--- config.mk ---
export PLATFORM = ihp-sg13g2
export DESIGN_NAME = ss_adc_counter_array
export DESIGN_NICKNAME = d
export VERILOG_FILES = /design/src/rtl/ss_adc_counter_array.sv
export SDC_FILE = /design/constraint.sdc
export NUM_CORES = 2
export LEC_CHECK = 0
export ABC_AREA = 0
export BUFFER_PORTS_ARGS = -buffer_cell sg13g2_buf_2
export CELL_PAD_IN_SITES_DETAIL_PLACEMENT = 1
export CELL_PAD_IN_SITES_GLOBAL_PLACEMENT = 1
export CORE_UTILIZATION = 45
export DETAILED_ROUTE_END_ITERATION = 10
export MAX_ROUTING_LAYER = Metal4
export PLACE_DENSITY_LB_ADDON = 0.1
export SYNTH_ARGS = -nofsm -noshare
export SYNTH_HDL_FRONTEND = slang
export SYNTH_SLANG_ARGS = --single-unit
--- constraint.sdc ---
create_clock -name clk -period 1.4 [get_ports clk]
set_input_delay 0.07 -clock clk [delete_from_list [all_inputs] [get_ports clk]]
set_output_delay 0.07 -clock clk [all_outputs]
set_load 0.05 [all_outputs]
--- src/rtl/ss_adc_counter_array.sv ---
// ss_adc_counter_array: single-slope ADC ramp control, per-channel first-edge time-stamping and double-buffered frame readout
module ss_adc_counter_array #(
    parameter int N_CH   = 128,
    parameter int RES    = 8,
    parameter int SETTLE = 7,
    parameter int OUT_W  = 4
) (
    input  logic              clk,
    input  logic              reset,
    input  logic              enable,
    input  logic [N_CH-1:0]   cmp_in,
    output logic              ramp_reset,
    output logic [RES-1:0]    ramp_count,
    output logic              frame_done,
    output logic              overrun,
    output logic              rd_valid,
    input  logic              rd_ready,
    output logic [OUT_W-1:0]  rd_data,
    output logic              rd_last
);
    localparam int NW = N_CH * RES / OUT_W;
    localparam int SW = SETTLE > 1 ? $clog2(SETTLE) : 1;
    localparam int IW = NW > 1 ? $clog2(NW) : 1;

    typedef enum logic [1:0] {S_IDLE, S_SETTLE, S_RAMP, S_LATCH} state_t;
    state_t state, state_nx;

    logic [SW-1:0]       settle_cnt;
    logic [N_CH-1:0]     prev, captured;
    logic [N_CH*RES-1:0] result, frame_buf;
    logic [IW-1:0]       rd_idx;
    logic                ramp_end, rd_fire, load;

    assign ramp_end   = state == S_RAMP && ramp_count == '1;
    assign ramp_reset = state != S_RAMP;
    assign frame_done = state == S_LATCH;
    assign rd_data    = frame_buf[OUT_W-1:0];
    assign rd_last    = rd_valid && rd_idx == IW'(NW - 1);
    assign rd_fire    = rd_valid && rd_ready;
    // a frame may replace the buffer on the same edge its last word leaves
    assign load       = state == S_LATCH && (!rd_valid || (rd_fire && rd_last));

    always_ff @(posedge clk) begin
        if (reset) state <= S_IDLE;
        else       state <= state_nx;
    end

    always_comb begin
        state_nx = state;
        case (state)
            S_IDLE:   state_nx = enable ? S_SETTLE : S_IDLE;
            S_SETTLE: state_nx = !enable ? S_IDLE : settle_cnt == SW'(SETTLE - 1) ? S_RAMP : S_SETTLE;
            S_RAMP:   state_nx = !enable ? S_IDLE : ramp_end ? S_LATCH : S_RAMP;
            default:  state_nx = enable ? S_SETTLE : S_IDLE;
        endcase
    end

    always_ff @(posedge clk) begin
        if (reset) begin
            settle_cnt <= '0;
            ramp_count <= '0;
            prev       <= '0;
            captured   <= '0;
            result     <= '0;
            overrun    <= 1'b0;
            rd_valid   <= 1'b0;
            rd_idx     <= '0;
            frame_buf  <= '0;
        end else begin
            settle_cnt <= state == S_SETTLE ? settle_cnt + 1'b1 : '0;
            ramp_count <= (state == S_RAMP && state_nx == S_RAMP) ? ramp_count + 1'b1 : '0;
            if (state == S_SETTLE) begin
                prev     <= '0;
                captured <= '0;
                result   <= '0;
            end else if (state == S_RAMP) begin
                prev <= cmp_in;
                for (int i = 0; i < N_CH; i++) begin
                    if (cmp_in[i] && !prev[i] && !captured[i]) begin
                        result[i*RES +: RES] <= ramp_count;
                        captured[i]          <= 1'b1;
                    end else if (ramp_end && !captured[i]) begin
                        result[i*RES +: RES] <= '1;
                    end
                end
            end
            if (load) begin
                frame_buf <= result;
                rd_valid  <= 1'b1;
                rd_idx    <= '0;
            end else begin
                if (state == S_LATCH) overrun <= 1'b1;
                if (rd_fire) begin
                    frame_buf <= frame_buf >> OUT_W;
                    rd_idx    <= rd_idx + 1'b1;
                    if (rd_last) rd_valid <= 1'b0;
                end
            end
        end
    end
endmodule
==> results.tsv <==
metric	value	unit
outcome	finished, violations left	
failing checks	fanout limit, setup timing	
Clk Latency, worst-skew pair	0.50	ns
Synth Flop Type	dfrbpq_1	
leakage	13.80	uW
die area	0.5696	mm2
Post-Route WL	590400	um
Finished Cell Area	0.2988	mm2
post-route antenna net violation count	0	
WL Metal3	259000	um
uppermost layer routed	Metal4	
filler cell count	33730	
fmax	618.0	MHz
CTS tree	done	
share of cells above drive strength 1	12.12	%
Least-Margin Pin Slew	0.5321	ns
Synth Area per Inst	15.63	um2
Slew headroom	78.78	%
Total Routing Usage GR	17.62	%
IR drop worst, VDD	17.77	mV
Die W	754.7	um
HP Class	primary input to flip-flop	
most frequent cells in the layout	tiehi (2327), dfrbpq_1 (2316), buf_1 (1490), nand2_1 (1282), a21oi_1 (1264)	
critical path endpoint category	flip-flop	
first-pass GRT wire length	888300	um
sw frac	15.53	%
leading cell type in the layout, fill and taps excluded	tiehi	
Util after Layout	57.86	%
DR vias	115300	
crit path DAT	1.99	ns
initial antenna violation count	5	
vias in the first global route	121900	
max-slew violations	0	
1st-iter DRT viols	6213	
Metal4 routed WL	13040	um
register area	0.1140	mm2
drt first pass iters	5	
Sink Count	2327	
nets	19490	
worst endpoint required time	1.77	ns
clock power share	39.5	%
Seq/Total Area, Yosys	48.91	%
Final Critical Period	1.618	ns
Antenna Cells	0	
# IOs	149	
Area after DPL	0.2668	mm2
Vias/cell	5.946	
GR Overflow Total	0	
area occupied by multi-input gates	0.09327	mm2
Cells after Synth	14910	
Tot Pwr	156700	uW
final hold vios	0	
Ys Warns	1	
WL per Instance	30.46	um
chip height	754.7	um
Final Cycle Share	115.6	%
num rows	190	
Power per Cell Area	524.5	mW/mm2
PnR worst setup slack	-0.2181	ns
critical path type	flip-flop to flip-flop	
internal cell power	132400	uW
Flop pwr share	57.5	%
CTS Buf Count	360	
synthesized area	0.2331	mm2
wl on Metal2	318400	um
clock tree root driver cell	buf_16	
count of cell types in the netlist	30	
RD Place Congestion	0.5646	
maximum capacitance violations	0	
core outline area	0.5164	mm2
Clock Skews	0.01314	ns
register bit total from synthesis	2327	
clock buffer depth	4	
Clock Pin Slew Worst Setup and Hold Paths	0.03	ns
Tapcells	0	
largest net degree at the start of global routing	17	
HPWL after detailed placement	442100	um
H-tree levels	6	
RSZ-0062 raised after global routing	true	
pins over their fanout limit	4	
Psw	24330	uW
hold_ws	0.1662	ns
CP Launch Type	flip-flop	
Layout area overhead	28.19	%
DRC viols	0	
worst-path maximum fanout	8	
Starting Density	45.14	%
Comb pwr share	3.0	%
worst slack at placement	-0.7344	ns
Setup-failing EPs final	1840	
IO Port Bufs	148	
registers in the layout (all words and copies together), names as in the netlist:
name,cells
captured,128
rd_idx,8
frame_buf,1024
settle_cnt,3
prev,128
state,2
rd_valid,1
ramp_count,8
overrun,1
result,1024
path summary, 6_finish.rpt:
check,start,to,slack (ns),cells after the start
setup / recovery,rd_valid,frame_buf[279],-0.22,10
hold / removal,cmp_in[97],prev[97],0.17,4
setup reg to reg,rd_valid,frame_buf[279],-0.22,10
hold reg to reg,prev[94],prev[94],0.29,2
power by group through the flow:
stage / sequential (uW) / clock, uW / combinational [uW]
3_5_place_dp: 90800 / 0 / 4190
2_1_floorplan: 90800 / 0 / 2490
6_report: 90100 / 61900 / 4760
5_1_grt: 90000 / 64600 / 5220
4_1_cts: 90100 / 62100 / 4610
3_3_place_gp: 90800 / 0 / 4140
worst max-delay path, cell delays in order, from the launching register on:
cell and delay [ns]:
dfrbpq_2 0.22, and4_1 0.18, buf_1 0.09, and4_2 0.24
buf_16 0.12, buf_1 0.12, buf_16 0.10, buf_16 0.08
buf_1 0.16, o21ai_1 0.10, nand3_1 0.06
layout make-up:
cell class,count,share of cell area [%]
timing repair buffer,3628,17.56
inverter,825,1.513
clock inverter,1,0.001822
sequential,2327,38.16
tie,2327,5.652
clock buffer,389,5.905
multi-input combinational,9887,31.21
metal layers:
metal / track usage, % / vias to the layer above
Metal3: 20.69 / 1821
Metal5: - / -
Metal1: - / 60090
Metal2: 31.27 / 53360
Metal4: 0.2214 / 0
cells in the mapped netlist, types with 11 or more instances:
cell,number,area share (%)
dfrbpq_1,2327,49
nor2b_1,1180,4.6
nand4_1,1025,4.8
and3_1,30,0.16
buf_8,243,2.5
a21oi_1,1264,4.9
buf_4,270,1.7
nand2_1,1285,4.0
buf_2,779,3.0
a221oi_1,784,4.9
nor4_2,25,0.23
nor3_1,511,2.0
nand3_1,1055,4.1
o21ai_1,1123,4.4
inv_1,824,1.9
buf_1,569,1.8
nor2_1,501,1.6
nand2b_1,1042,4.1
buf_16,11,0.21
nand3b_1,25,0.14
metrics by stage:
stage | cells | TNS (ns)
global route | 19380 | -410.29
finish | 19380 | -144.84
CTS | 19310 | -159.60
floorplan | 17240 | 0
detailed placement | 18620 | -371.09
global placement | 18570 | -193.39
repair_timing:
item	CTS	global route
hold buffers	230	0
hold endpoints to repair	1143	0
endpoints found under the setup margin	2109	2255
resized for setup	497	421
pin swaps	239	132
setup buffers	89	95
cell families (layout without fill, tap and decap cells):
kind of cell / Yosys count / count (layout) / share of synthesized area [%]
buffers and inverters: 2697 / 4843 / 11.09
other: 1 / 2327 / 0.003114
AO/OA/AOI/OAI: 3171 / 3171 / 14.17
flip-flops: 2327 / 2327 / 48.91
AND/OR/NAND/NOR: 6699 / 6699 / 25.72
XOR/XNOR: 17 / 17 / 0.1059
(Power assumes the default switching activity.)
